$ cat src/rtl/d_e_issue_ctrl_pkg.sv
// Shared types for the decode->execute issue controller.
// Issue FSM states, hazard cause codes and a counter width helper.
package pipeline_ctrl_pkg;

  typedef enum logic [1:0] {
    RUN,
    MUL_WAIT,
    FLUSH_DRAIN
  } issue_state_t;

  typedef enum logic [2:0] {
    NONE,
    LOAD_USE,
    ROB_FULL,
    MUL_BUSY,
    FLUSHING
  } hazard_cause_t;

  // Width of a down-counter loaded with n-1, at least one bit.
  function automatic int cnt_w(int n);
    return (n > 2) ? $clog2(n) : 1;
  endfunction

endpackage

$ cat src/rtl/d_e_hazard_unit.sv
// Combinational load-use comparator between decode and execute.
// In: decode sources/uses, execute valid/load/rd. Out: load_use_o.
module d_e_hazard_unit #(
  parameter int REG_ADDR_W = 5
) (
  input  logic                  dec_valid_i,
  input  logic [REG_ADDR_W-1:0] dec_rs1_i,
  input  logic [REG_ADDR_W-1:0] dec_rs2_i,
  input  logic                  dec_uses_rs1_i,
  input  logic                  dec_uses_rs2_i,
  input  logic                  ex_valid_i,
  input  logic                  ex_is_load_i,
  input  logic [REG_ADDR_W-1:0] ex_rd_i,
  output logic                  load_use_o
);

  logic rd_live;
  logic hit1;
  logic hit2;

  // x0 is never a real producer.
  assign rd_live = ex_valid_i & ex_is_load_i
                 & (ex_rd_i != '0);
  assign hit1 = dec_uses_rs1_i
              & (dec_rs1_i == ex_rd_i);
  assign hit2 = dec_uses_rs2_i
              & (dec_rs2_i == ex_rd_i);
  assign load_use_o = dec_valid_i & rd_live
                    & (hit1 | hit2);

endmodule

$ cat src/rtl/d_e_issue_ctrl.sv
// D/E issue control: issue, hold or bubble per cycle.
// Optional perf counters when D_E_ISSUE_CTRL_PERF_EN is defined.
module d_e_issue_ctrl
  import pipeline_ctrl_pkg::*;
#(
  parameter int REG_ADDR_W    = 5,
  parameter int MUL_LATENCY   = 5,
  parameter int FLUSH_BUBBLES = 1,
  parameter int PERF_CNT_W    = 32
) (
  input  logic                  clk,
  input  logic                  reset,
  input  logic                  dec_valid,
  input  logic [REG_ADDR_W-1:0] dec_rs1,
  input  logic [REG_ADDR_W-1:0] dec_rs2,
  input  logic                  dec_uses_rs1,
  input  logic                  dec_uses_rs2,
  input  logic                  dec_is_mul,
  input  logic                  ex_valid,
  input  logic                  ex_is_load,
  input  logic [REG_ADDR_W-1:0] ex_rd,
  input  logic                  rob_full,
  input  logic                  flush,
`ifdef D_E_ISSUE_CTRL_PERF_EN
  output logic [PERF_CNT_W-1:0] perf_stall_cycles,
  output logic [PERF_CNT_W-1:0] perf_bubbles,
  output logic [PERF_CNT_W-1:0] perf_mul_wait,
`endif
  output logic                  de_stall,
  output logic                  de_valid,
  output logic                  fd_stall,
  output logic                  rob_alloc
);

  localparam int MUL_W = cnt_w(MUL_LATENCY);
  localparam int DRN_W = cnt_w(FLUSH_BUBBLES);

  issue_state_t     state_q, state_d;
  logic [MUL_W-1:0] mul_cnt_q, mul_cnt_d;
  logic [DRN_W-1:0] drn_cnt_q, drn_cnt_d;
  logic             load_use;
  logic             ds_c, dv_c, fs_c;

  d_e_hazard_unit #(
    .REG_ADDR_W(REG_ADDR_W)
  ) u_hz (
    .dec_valid_i   (dec_valid),
    .dec_rs1_i     (dec_rs1),
    .dec_rs2_i     (dec_rs2),
    .dec_uses_rs1_i(dec_uses_rs1),
    .dec_uses_rs2_i(dec_uses_rs2),
    .ex_valid_i    (ex_valid),
    .ex_is_load_i  (ex_is_load),
    .ex_rd_i       (ex_rd),
    .load_use_o    (load_use)
  );

  always_comb begin
    state_d   = state_q;
    mul_cnt_d = mul_cnt_q;
    drn_cnt_d = drn_cnt_q;
    ds_c      = 1'b0;
    dv_c      = 1'b0;
    fs_c      = 1'b0;
    priority case (1'b1)
      flush: begin
        mul_cnt_d = '0;
        if (FLUSH_BUBBLES > 1) begin
          state_d   = FLUSH_DRAIN;
          drn_cnt_d = DRN_W'(FLUSH_BUBBLES - 1);
        end else begin
          state_d   = RUN;
          drn_cnt_d = '0;
        end
      end
      (state_q == MUL_WAIT): begin
        ds_c = 1'b1;
        fs_c = 1'b1;
        if (mul_cnt_q <= MUL_W'(1)) begin
          state_d   = RUN;
          mul_cnt_d = '0;
        end else begin
          mul_cnt_d = mul_cnt_q - MUL_W'(1);
        end
      end
      (state_q == FLUSH_DRAIN): begin
        fs_c = 1'b1;
        if (drn_cnt_q <= DRN_W'(1)) begin
          state_d   = RUN;
          drn_cnt_d = '0;
        end else begin
          drn_cnt_d = drn_cnt_q - DRN_W'(1);
        end
      end
      (dec_valid & (rob_full | load_use)): begin
        fs_c = 1'b1;
      end
      dec_valid: begin
        dv_c = 1'b1;
        if (dec_is_mul && MUL_LATENCY > 1) begin
          state_d   = MUL_WAIT;
          mul_cnt_d = MUL_W'(MUL_LATENCY - 1);
        end
      end
      default: ;
    endcase
  end

  always_ff @(posedge clk or negedge reset) begin
    if (!reset) begin
      state_q   <= RUN;
      mul_cnt_q <= '0;
      drn_cnt_q <= '0;
    end else begin
      state_q   <= state_d;
      mul_cnt_q <= mul_cnt_d;
      drn_cnt_q <= drn_cnt_d;
    end
  end

  // Reset forces every output low, even with live inputs.
  assign de_stall  = reset & ds_c;
  assign de_valid  = reset & dv_c;
  assign fd_stall  = reset & fs_c;
  assign rob_alloc = reset & dv_c;

`ifdef D_E_ISSUE_CTRL_PERF_EN
  localparam logic [PERF_CNT_W-1:0] SAT = '1;

  always_ff @(posedge clk or negedge reset) begin
    if (!reset) begin
      perf_stall_cycles <= '0;
      perf_bubbles      <= '0;
      perf_mul_wait     <= '0;
    end else begin
      if (fd_stall && perf_stall_cycles != SAT)
        perf_stall_cycles <= perf_stall_cycles + 1'b1;
      if (!de_valid && !de_stall && dec_valid
          && perf_bubbles != SAT)
        perf_bubbles <= perf_bubbles + 1'b1;
      if (state_q == MUL_WAIT && perf_mul_wait != SAT)
        perf_mul_wait <= perf_mul_wait + 1'b1;
    end
  end
`endif

endmodule

$ cat config.mk
export PLATFORM = ihp-sg13g2
export DESIGN_NAME = d_e_issue_ctrl
export DESIGN_NICKNAME = d
export VERILOG_FILES = /design/src/rtl/d_e_issue_ctrl_pkg.sv /design/src/rtl/d_e_hazard_unit.sv /design/src/rtl/d_e_issue_ctrl.sv
export SDC_FILE = /design/constraint.sdc
export NUM_CORES = 1
export LEC_CHECK = 0
export BUFFER_PORTS_ARGS = -buffer_cell sg13g2_buf_2
export CAP_MARGIN = 20
export CORE_AREA = 18 18 81 84
export DETAILED_ROUTE_END_ITERATION = 10
export DIE_AREA = 0 0 99 102
export PLACE_DENSITY_LB_ADDON = 0.15
export SYNTH_ARGS = -nofsm -noshare
export SYNTH_HDL_FRONTEND = slang
export SYNTH_SLANG_ARGS = --single-unit
$ cat constraint.sdc
create_clock -name clk -period 1.7 [get_ports clk]
set_input_delay 0.17 -clock clk [delete_from_list [all_inputs] [get_ports clk]]
set_output_delay 0.17 -clock clk [all_outputs]
set_load 0.005 [all_outputs]
After elaboration in Yosys (flattened, before gate mapping)

Index checks and enable logic that the tools add are counted.

Add/subtract/negate cells: 1
$mul: 0
Div/mod/pow operators: 0
$lt $le $gt $ge: 1
Equality and inequality tests: 8
Shifts and indexed selects: 0
Muxes and demuxes: 25
Bitwise logic cells: 12
Reductions and logical operators: 7

Operators with widths:

| operator                                                                          | count |
|---|---|
| 3-bit 2-to-1 mux                                                                  | 7 |
| 2-bit 2-to-1 mux                                                                  | 7 |
| 1-bit 2-to-1 mux                                                                  | 11 |
| 1-bit AND                                                                         | 10 |
| 5-bit equality test                                                               | 2 |
| 4-bit AND reduction                                                               | 2 |
| 4-bit nonzero test                                                                | 2 |
| 3-bit inequality test (second input constant)                                     | 2 |
| 3-bit nonzero test                                                                | 2 |
| 5-bit nonzero test                                                                | 1 |
| 4-bit inequality test (second input constant)                                     | 1 |
| 3-bit by 1-bit less-or-equal comparator with 1-bit output (second input constant) | 1 |
| 3-bit by 2-bit inequality test with 1-bit output (second input constant)          | 1 |
| 3-bit by 1-bit subtractor with 3-bit output (second input constant)               | 1 |
| 2-bit by 1-bit equality test with 1-bit output (second input constant)            | 1 |
| 2-bit equality test (second input constant)                                       | 1 |
| 1-bit OR                                                                          | 2 |

Bits in registers: 5
Bits in latches: 0
Memory bits (writable): 0
Bits in read-only memories: 0
Bits of input ports: 25
Memories: 0

Logic depth before layout (Yosys ltp)

Gate-level depths: netlist of run 1.

Word-level depth: 11
Mapped depth: 6
Gate-level depth less buffers: 5

Cells and area by module

A second synthesis of run 1 with hierarchy kept.

Cells, all modules: 51
Area total of the unflattened synthesis: 731.2 um2

By module, submodules not included:

| module          | times used | cells an instance | area each (um2) | seq. area each (um2) |
|---|---|---|---|---|
| d_e_issue_ctrl  | 1          | 33                | 484.4           | 196.0 |
| d_e_hazard_unit | 1          | 18                | 246.8           | 0.0 |

Worst setup path before layout of run 1

No wires, ideal clock.

Path type: input port to flip-flop
Start point: in ex_rd[2]
End point: reg mul_cnt_q[0]
Library setup time: 0.117 ns
Arrival time: 0.818 ns
Slack: 0.765 ns
Stages on the path: 5
Buffers on the path: 0
Path through: xor2_1 -> nor4_2 -> a22oi_1 -> o21ai_1 -> a21o_1

Word-level cells in the longest chain between the ends: 8
Elaborated cells between the ends (all ways): 13

RTL lines:

| item                                              | RTL line                                                            | text |
|---|---|---|
| start, declared                                   | d_e_issue_ctrl.sv:21                                                | `input logic [REG_ADDR_W-1:0] ex_rd,` |
| 5-bit equality test, or another cell as far along | d_e_hazard_unit.sv:25                                               | `& (dec_rs1_i == ex_rd_i);` |
| 1-bit AND (on tied branches)                      | d_e_hazard_unit.sv:25, d_e_hazard_unit.sv:23, d_e_hazard_unit.sv:27 |  |
| 1-bit OR / 1-bit AND (equally long branches)      | d_e_hazard_unit.sv:29, d_e_hazard_unit.sv:28                        |  |
| 1-bit AND *                                       | d_e_hazard_unit.sv:29                                               | `& (hit1 \| hit2);` |
| 1-bit OR *                                        | d_e_issue_ctrl.sv:95                                                | `(dec_valid & (rob_full \| load_use)): begin` |
| 1-bit AND *                                       | d_e_issue_ctrl.sv:95                                                |  |
| 3-bit inequality test (no source line) *          | -                                                                   |  |
| 4-bit AND reduction (no source line) *            | -                                                                   |  |
| end signal, assigned                              | d_e_issue_ctrl.sv:116                                               | `mul_cnt_q <= mul_cnt_d;` |
| end, declared                                     | d_e_issue_ctrl.sv:39                                                | `logic [MUL_W-1:0] mul_cnt_q, mul_cnt_d;` |

Every way passes the cells marked *; elsewhere a longest branch is shown, timed or not.
A chain may end at the register's enable or synchronous reset.

Final worst setup path of run 1

Start point: in ex_rd[3]
End point: out fd_stall

Word-level cells in the longest chain between the ends: 11
Elaborated cells between the ends (all ways): 16

RTL lines:

| item                                              | RTL line                                                            | text |
|---|---|---|
| 5-bit equality test, or another cell as far along | d_e_hazard_unit.sv:25                                               |  |
| 1-bit AND (on tied branches)                      | d_e_hazard_unit.sv:25, d_e_hazard_unit.sv:23, d_e_hazard_unit.sv:27 |  |
| 1-bit OR / 1-bit AND (equally long branches)      | d_e_hazard_unit.sv:29, d_e_hazard_unit.sv:28                        |  |
| 1-bit AND *                                       | d_e_hazard_unit.sv:29                                               |  |
| 1-bit OR *                                        | d_e_issue_ctrl.sv:95                                                |  |
| 1-bit AND *                                       | d_e_issue_ctrl.sv:95                                                |  |
| 1-bit 2-to-1 mux * (4 in a row)                   | d_e_issue_ctrl.sv:65                                                | `priority case (1'b1)` |
| 1-bit AND *                                       | d_e_issue_ctrl.sv:124                                               | `assign fd_stall = reset & fs_c;` |
| end, declared                                     | d_e_issue_ctrl.sv:31                                                | `output logic fd_stall,` |

Marked as above.

==> flow_metrics.env, run 1 <==
export IMPL_p_sw_mw=0.0501
export IMPL_critPathCaptureType="output port"
export IMPL_status="finished, final reports clean"
export IMPL_synth_area_um2=771
export IMPL_syn_avg_cell_area_um2=13.3
export IMPL_grt_usage_pct=2.92
export IMPL_grt_pass1_wl_mm=3.15
export IMPL_dp_hpwl_mm=1.72
export IMPL_initial_core_util_pct=19.2
export IMPL_min_period_over_period_pct=68.4
export IMPL_synth_cell_types=20
export IMPL_r2r_start="state_q[0]$_DFFE_PN0P_"
export IMPL_seqPwrFrac_pct=53.2
export IMPL_clk_path_buf_depth=2
export IMPL_maxCapViolCount=0
export IMPL_vias=450
export IMPL_core_um2=4010
export IMPL_io_buffers=28
export IMPL_rsz0062_at_grt="no"
export IMPL_ys_warn_count=1
export IMPL_totalPowerFinal_mw=0.247
export IMPL_cts_sinks=4
export IMPL_clk_pin_slew_ns=0.03
export IMPL_setup_viol=0
export IMPL_netSwitchingFraction_pct=20.3
export IMPL_multi_input_area_um2=552
export IMPL_post_place_ws_ns=0.524
export IMPL_yosysTopAreaCell="dfrbpq_1"
export IMPL_hold_class="in -> async"
export IMPL_wirelength_mm=2.00
export IMPL_n_antenna_cell=0
export IMPL_worst_pin_slew_ns=0.214
export IMPL_dr_first_iter_drc_count=25
export IMPL_gp_congestion=0.494
export IMPL_cp_max_fo=4
export IMPL_syn_to_final_growth_pct=35.5
export IMPL_chipHeight_um=102
export IMPL_antenna_found_initial=0
export IMPL_power_internal_mw=0.196
export IMPL_pwr_share_clk_pct=23.9
export IMPL_hold_viol_final=0
export IMPL_r2r_slack_ns=0.85
export IMPL_cts_resized_gates=0
export IMPL_synth_top_area_share_pct=25.4
export IMPL_tap_cell_count=0
export IMPL_grt_overflow=0
export IMPL_synthesis_nets=83
export IMPL_drive_above_1_share_pct=37.5
export IMPL_drv_slew=0
export IMPL_leakage_nw=184
export IMPL_fin_hold_ws_ns=0.250
export IMPL_row_count=17
export IMPL_firstDrtPassIters=4
export IMPL_synth_area_top_cells="dfrbpq_1 25%, xor2_1 17%, o21ai_1 9.4%"
export IMPL_grt_pass1_vias=539
export IMPL_worstPathRequired_ns=1.53
export IMPL_setup_tns_ns=0
export IMPL_cts_htree_levels=1
export IMPL_maxSlewHeadroom_pct=91.5
export IMPL_start_kind="input pin"
export IMPL_num_nets_final=115
export IMPL_insertion_delay_ns=0.14
export IMPL_via_per_inst=5.11
export IMPL_cts_tree="done"
export IMPL_ir_worst_vdd_v=0.000900
export IMPL_wl_per_cell_um=22.7
export IMPL_max_freq_mhz=859
export IMPL_synth_cells=58
export IMPL_cts_root_buf="buf_2"
export IMPL_crit_arrival_ns=0.99
export IMPL_skew_ns=0.00252
export IMPL_criticalPathCategory="in -> out"
export IMPL_min_period_ns=1.16
export IMPL_io_pins=29
export IMPL_nFillCells=304
export IMPL_r2r_end="mul_cnt_q[1]$_DFFE_PN0P_"
export IMPL_dieArea_um2=10100
export IMPL_power_density_nw_per_um2=236
export IMPL_die_w_um=99
export IMPL_cts_setup_buffers=0
export IMPL_ctsHoldBuffers=0
export IMPL_setup_slack_ns=0.536
export IMPL_final_antenna_net_count=0
export IMPL_combinationalPowerShare_pct=22.9
export IMPL_synth_seq_area_share_pct=25.4
export IMPL_drv_fanout=0
export IMPL_seq_area_um2=196
export IMPL_ys_ff_latch=4
export IMPL_remaining_drc_errors=0
export IMPL_grt_max_degree=7
export IMPL_numCtsBuffers=3
export IMPL_r2r_cells=5
==> metal layers <==
| metal | wire length, µm | global-route usage (%) | share of wire, % | vias up |
|---|---|---|---|---|
| Metal1 | - | - | - | 257 |
| Metal2 | 1170 | 7.52 | 59 | 187 |
| Metal3 | 781 | 4.46 | 39 | 6 |
| Metal4 | 45 | 0 | 2.3 | 0 |
| Metal5 | 0 | 0 | 0 | - |
==> cells in the final DEF, fill, tap and decap left out <==
master	instances
buf_2	31
nand3_1	1
nand2_1	1
a22oi_1	1
nor4_1	1
or2_1	1
nor4_2	2
inv_1	3
mux2_1	1
o21ai_1	8
nor2b_1	7
xor2_1	9
dfrbpq_1	4
a21oi_1	1
nand2b_1	1
nor2_1	5
xnor2_1	2
a21o_1	2
nand3b_1	1
and2_1	6
==> per-stage QoR <==
step	cell area, µm²	instances	util [%]
after floorplan	771	58	-
after global placement	1020	85	25.4
after detailed placement	1020	85	25.4
after CTS	1050	88	26.1
after global routing	1050	88	26.1
final	1050	88	26.1
==> sequential cells by signal, summed over array words and instances, names as in the netlist <==
| register | count |
|---|---|
| mul_cnt_q | 3 |
| state_q | 1 |
==> worst max-delay path by stage <==
stage | start | endpoint | cells past startpoint
finish | ex_rd[3] | fd_stall | 7
global route | ex_rd[3] | fd_stall | 7
CTS | ex_rd[3] | fd_stall | 7
detailed placement | ex_rd[3] | fd_stall | 7
global placement | ex_rd[3] | fd_stall | 7
floorplan | ex_rd[2] | mul_cnt_q[0]$_DFFE_PN0P_ | 5
==> critical path, stage by stage <==
cell and delay, ns:
buf_2 0.08, xor2_1 0.12, nor4_2 0.15, a22oi_1 0.16, o21ai_1 0.13, a21o_1 0.12
buf_2 0.07
==> synth_stat cells <==
master	count
nand3b_1	1
or2_1	1
dfrbpq_1	4
xor2_1	9
buf_1	1
nor2_1	5
a21oi_1	1
nor4_2	2
inv_1	3
nand2_1	1
and2_1	6
nand3_1	1
xnor2_1	2
nor2b_1	7
a22oi_1	1
o21ai_1	8
a21o_1	2
nand2b_1	1
mux2_1	1
nor4_1	1
==> area by class of cell <==
cell class                      count  share of cell area (%)
Multi-Input combinational cell     50                    52.8
Timing Repair Buffer               28                    24.3
Inverter                            3                    1.56
Clock buffer                        3                    2.60
Sequential cell                     4                    18.8
==> power groups by stage <==
stage	clock, mW	sequential (mW)	combinational [mW]
after floorplan	0	0.132	0.0274
after global placement	0	0.133	0.0563
after detailed placement	0	0.133	0.0567
after CTS	0.0602	0.131	0.0569
after global routing	0.0665	0.132	0.0622
final	0.0589	0.131	0.0564
==> kinds of logic (layout without fill, tap and decap cells) <==
| logic type | after synthesis | after routing | synth area share, % |
|---|---|---|---|
| compound gates | 12 | 12 | 15.3 |
| xor+xnor | 11 | 11 | 20.7 |
| flops | 4 | 4 | 25.4 |
| buf+inv | 4 | 34 | 3.06 |
| simple gates | 26 | 26 | 33.2 |
| mux | 1 | 1 | 2.35 |
No activity file was read; power rests on OpenSTA's default activity.
==> inputs of run 2 (changes only) <==
==> constraint.sdc (replaced) <==
create_clock -name clk -period 1.2 [get_ports clk]
set_input_delay 0.12 -clock clk [delete_from_list [all_inputs] [get_ports clk]]
set_output_delay 0.12 -clock clk [all_outputs]
set_load 0.005 [all_outputs]
==> flow_metrics.env, run 2 (same netlist as run 1, synthesis figures left out) <==
export IMPL_status="finished, final reports clean"
export IMPL_hold_viol_final=0
export IMPL_drive_above_1_share_pct=37.5
export IMPL_grt_pass1_wl_mm=2.93
export IMPL_cts_htree_levels=1
export IMPL_cts_setup_buffers=0
export IMPL_largest_reg_flops=3
export IMPL_cts_tree="done"
export IMPL_start_kind="input pin"
export IMPL_setup_tns_ns=0
export IMPL_r2r_slack_ns=0.37
export IMPL_crit_arrival_ns=0.95
export IMPL_grt_pass1_vias=501
export IMPL_initial_core_util_pct=19.2
export IMPL_antenna_found_initial=0
export IMPL_p_sw_mw=0.0714
export IMPL_setup_viol=0
export IMPL_hold_class="in -> async"
export IMPL_maxSlewHeadroom_pct=91.8
export IMPL_die_w_um=99
export IMPL_power_density_nw_per_um2=335
export IMPL_final_cell_mix="31 x buf_2, 9 x xor2_1, 8 x o21ai_1"
export IMPL_nFillCells=303
export IMPL_cts_resized_gates=0
export IMPL_post_place_ws_ns=0.125
export IMPL_insertion_delay_ns=0.14
export IMPL_max_freq_mhz=936
export IMPL_cts_root_buf="buf_2"
export IMPL_critPathCaptureType="output port"
export IMPL_dieArea_um2=10100
export IMPL_drv_slew=0
export IMPL_grt_overflow=0
export IMPL_via_per_inst=5.15
export IMPL_min_period_ns=1.07
export IMPL_dr_first_iter_drc_count=32
export IMPL_dp_hpwl_mm=1.68
export IMPL_tap_cell_count=0
export IMPL_seq_area_um2=196
export IMPL_io_pins=29
export IMPL_num_nets_final=115
export IMPL_core_um2=4010
export IMPL_pwr_share_clk_pct=24.2
export IMPL_fin_util_pct=26.1
export IMPL_cts_sinks=4
export IMPL_worstPathRequired_ns=1.08
export IMPL_clk_path_buf_depth=2
export IMPL_fin_hold_ws_ns=0.195
export IMPL_firstDrtPassIters=4
export IMPL_vias=453
export IMPL_n_antenna_cell=0
export IMPL_grt_usage_pct=2.80
export IMPL_maxCapViolCount=0
export IMPL_final_common_cell="buf_2"
export IMPL_rsz0062_at_grt="no"
export IMPL_io_buffers=28
export IMPL_clk_pin_slew_ns=0.03
export IMPL_syn_to_final_growth_pct=35.5
export IMPL_cp_max_fo=4
export IMPL_row_count=17
export IMPL_gp_congestion=0.494
export IMPL_worst_pin_slew_ns=0.204
export IMPL_ctsHoldBuffers=0
export IMPL_combinationalPowerShare_pct=22.6
export IMPL_chipHeight_um=102
export IMPL_multi_input_area_um2=552
export IMPL_final_antenna_net_count=0
export IMPL_setup_slack_ns=0.132
export IMPL_r2r_start="state_q[0]$_DFFE_PN0P_"
export IMPL_wirelength_mm=1.92
export IMPL_ir_worst_vdd_v=0.00132
export IMPL_totalPowerFinal_mw=0.350
export IMPL_startpoint="ex_rd[3]"
export IMPL_wl_per_cell_um=21.8
export IMPL_remaining_drc_errors=0
export IMPL_leakage_nw=186
export IMPL_reg_largest_list="mul_cnt_q x3, state_q x1"
export IMPL_netSwitchingFraction_pct=20.4
export IMPL_grt_max_degree=7
export IMPL_numCtsBuffers=3
export IMPL_drv_fanout=0
export IMPL_power_internal_mw=0.278
export IMPL_top_register="mul_cnt_q"
export IMPL_seqPwrFrac_pct=53.2
export IMPL_skew_ns=0.00446
export IMPL_criticalPathCategory="in -> out"
export IMPL_min_period_over_period_pct=89.0
run 2: routing by layer:
metal	up-vias	part of all wire (%)	GRT usage, %	routed length, µm
Metal1	257	-	-	-
Metal2	194	59	7.10	1130
Metal3	2	41	4.35	776
Metal4	0	0.37	0	7
Metal5	-	0	0	0
run 2: critical path: stages:
cell	delay [ns]
buf_2	0.07
xor2_1	0.11
nor4_2	0.14
a22oi_1	0.16
o21ai_1	0.14
a21o_1	0.13
buf_2	0.07
run 2: power groups by stage:
stage | clock network (mW) | logic [mW] | registers, mW
floorplan | 0 | 0.0389 | 0.187
global placement | 0 | 0.0799 | 0.188
detailed placement | 0 | 0.0795 | 0.188
CTS | 0.0845 | 0.0797 | 0.186
global route | 0.0947 | 0.0869 | 0.186
finish | 0.0846 | 0.0791 | 0.186
run 2: per-stage QoR:
step | cells | instance area (µm²)
after global routing | 88 | 1050
after global placement | 85 | 1020
after CTS | 88 | 1050
after detailed placement | 85 | 1020
final | 88 | 1050
after floorplan | 58 | 771
run 2: final timing paths:
path,end,cells past startpoint
worst max-delay path,fd_stall,7
worst min-delay path,mul_cnt_q[0]$_DFFE_PN0P_,1
worst max register to register,mul_cnt_q[1]$_DFFE_PN0P_,5
worst min register to register,mul_cnt_q[0]$_DFFE_PN0P_,2
max in group asynchronous,state_q[0]$_DFFE_PN0P_,1
min in group clk,mul_cnt_q[1]$_DFFE_PN0P_,4
run 2: area by class of cell:
class | count | share of cell area, %
Multi-Input combinational cell | 50 | 52.8
Timing Repair Buffer | 28 | 24.3
Sequential cell | 4 | 18.8
Clock buffer | 3 | 2.60
Inverter | 3 | 1.56
==> inputs of run 3 (changes only) <==
==> constraint.sdc (replaced) <==
create_clock -name clk -period 1.3 [get_ports clk]
set_input_delay 0.13 -clock clk [delete_from_list [all_inputs] [get_ports clk]]
set_output_delay 0.13 -clock clk [all_outputs]
set_load 0.005 [all_outputs]
==> flow_metrics.env, run 3 (same netlist as run 1, synthesis figures left out) <==
export IMPL_multi_input_area_um2=552
export IMPL_num_nets_final=115
export IMPL_final_antenna_net_count=0
export IMPL_initial_core_util_pct=19.2
export IMPL_setup_tns_ns=0
export IMPL_worstPathRequired_ns=1.17
export IMPL_nFillCells=304
export IMPL_drv_fanout=0
export IMPL_dp_hpwl_mm=1.67
export IMPL_chipHeight_um=102
export IMPL_setup_viol=0
export IMPL_start_kind="input pin"
export IMPL_status="finished, final reports clean"
export IMPL_seq_area_um2=196
export IMPL_wirelength_metal2_mm=1.10
export IMPL_dp_cells=85
export IMPL_cp_max_fo=4
export IMPL_via_per_inst=5.27
export IMPL_core_um2=4010
export IMPL_hold_class="in -> async"
export IMPL_min_period_ns=1.10
export IMPL_wl_metal3_um=780
export IMPL_dieArea_um2=10100
export IMPL_numCtsBuffers=3
export IMPL_ir_worst_vdd_v=0.000839
export IMPL_r2r_cells=5
export IMPL_io_pins=29
export IMPL_maxSlewHeadroom_pct=91.0
export IMPL_antenna_found_initial=0
export IMPL_n_antenna_cell=0
export IMPL_cts_htree_levels=1
export IMPL_fin_util_pct=26.1
export IMPL_firstDrtPassIters=4
export IMPL_power_density_nw_per_um2=308
export IMPL_grt_pass1_vias=489
export IMPL_dr_max_layer_used="Metal4"
export IMPL_remaining_drc_errors=0
export IMPL_criticalPathCategory="in -> out"
export IMPL_drv_slew=0
export IMPL_grt_max_degree=7
export IMPL_final_cell_mix="31 x buf_2, 9 x xor2_1, 8 x o21ai_1"
export IMPL_grt_pass1_wl_mm=2.98
export IMPL_clk_pin_slew_ns=0.03
export IMPL_final_common_cell="buf_2"
export IMPL_gp_congestion=0.494
export IMPL_r2r_slack_ns=0.46
export IMPL_crit_arrival_ns=0.97
export IMPL_grt_overflow=0
export IMPL_leakage_nw=186
export IMPL_die_w_um=99
export IMPL_vias=464
export IMPL_skew_ns=0.00588
export IMPL_ctsHoldBuffers=0
export IMPL_reg_largest_list="mul_cnt_q x3, state_q x1"
export IMPL_cts_sinks=4
export IMPL_hold_viol_final=0
export IMPL_cts_tree="done"
export IMPL_top_register="mul_cnt_q"
export IMPL_rsz0062_at_grt="no"
export IMPL_min_period_over_period_pct=84.5
export IMPL_grt_usage_pct=2.80
export IMPL_io_buffers=28
export IMPL_syn_to_final_growth_pct=35.5
export IMPL_largest_reg_flops=3
export IMPL_final_cells=88
export IMPL_cts_root_buf="buf_2"
export IMPL_metal4RoutedLength_um=2
export IMPL_max_freq_mhz=910
export IMPL_tap_cell_count=0
export IMPL_clk_path_buf_depth=2
export IMPL_r2r_end="mul_cnt_q[1]$_DFFE_PN0P_"
export IMPL_insertion_delay_ns=0.14
export IMPL_r2r_start="state_q[0]$_DFFE_PN0P_"
export IMPL_cts_setup_buffers=0
export IMPL_drive_above_1_share_pct=37.5
export IMPL_wirelength_mm=1.88
export IMPL_wl_per_cell_um=21.4
export IMPL_critPathCaptureType="output port"
export IMPL_cts_resized_gates=0
export IMPL_maxCapViolCount=0
export IMPL_row_count=17
export IMPL_worst_pin_slew_ns=0.225
export IMPL_dr_first_iter_drc_count=22
run 3: cell counts in the layout (fill, tap and decap cells not counted):
No cell type changed its count.
run 3: stage by stage:
| step | instance area, µm² | setup slack (ns) | hold slack [ns] | power, mW |
|---|---|---|---|---|
| final | 1050 | 0.201 | 0.205 | 0.322 |
| after global routing | 1050 | 0.122 | 0.211 | 0.337 |
| after CTS | 1050 | 0.193 | 0.210 | 0.322 |
| after detailed placement | 1020 | 0.196 | 0.354 | 0.247 |
| after global placement | 1020 | 0.200 | 0.360 | 0.247 |
| after floorplan | 771 | 0.405 | 0.227 | 0.209 |
run 3: worst max path at each step:
| stage | start | endpoint | slack [ns] |
|---|---|---|---|
| finish | ex_rd[2] | fd_stall | 0.20 |
| global route | ex_rd[2] | fd_stall | 0.12 |
| CTS | ex_rd[2] | fd_stall | 0.19 |
| detailed placement | ex_rd[2] | fd_stall | 0.20 |
| global placement | ex_rd[3] | fd_stall | 0.20 |
| floorplan | ex_rd[2] | mul_cnt_q[0]$_DFFE_PN0P_ | 0.40 |
run 3: cell type report:
cell class | count | area share (%)
multi-input combinational | 50 | 52.8
timing repair buffer | 28 | 24.3
sequential | 4 | 18.8
clock buffer | 3 | 2.60
inverter | 3 | 1.56
run 3: metal layers:
layer,global-route usage (%),up-vias
Metal3,4.24,2
Metal1,-,256
Metal5,0,-
Metal2,7.24,206
Metal4,0,0
run 3: where the power goes:
| group | internal, mW | total, mW | switching [mW] |
|---|---|---|---|
| registers | 0.170 | 0.172 | 0.00148 |
| clock network | 0.0450 | 0.0776 | 0.0324 |
| logic | 0.0417 | 0.0730 | 0.0312 |
| total | 0.257 | 0.322 | 0.0651 |
run 3: critical path, stage by stage:
cell	delay, ns
buf_2	0.07
xor2_1	0.11
nor4_2	0.16
a22oi_1	0.16
o21ai_1	0.14
a21o_1	0.13
buf_2	0.07
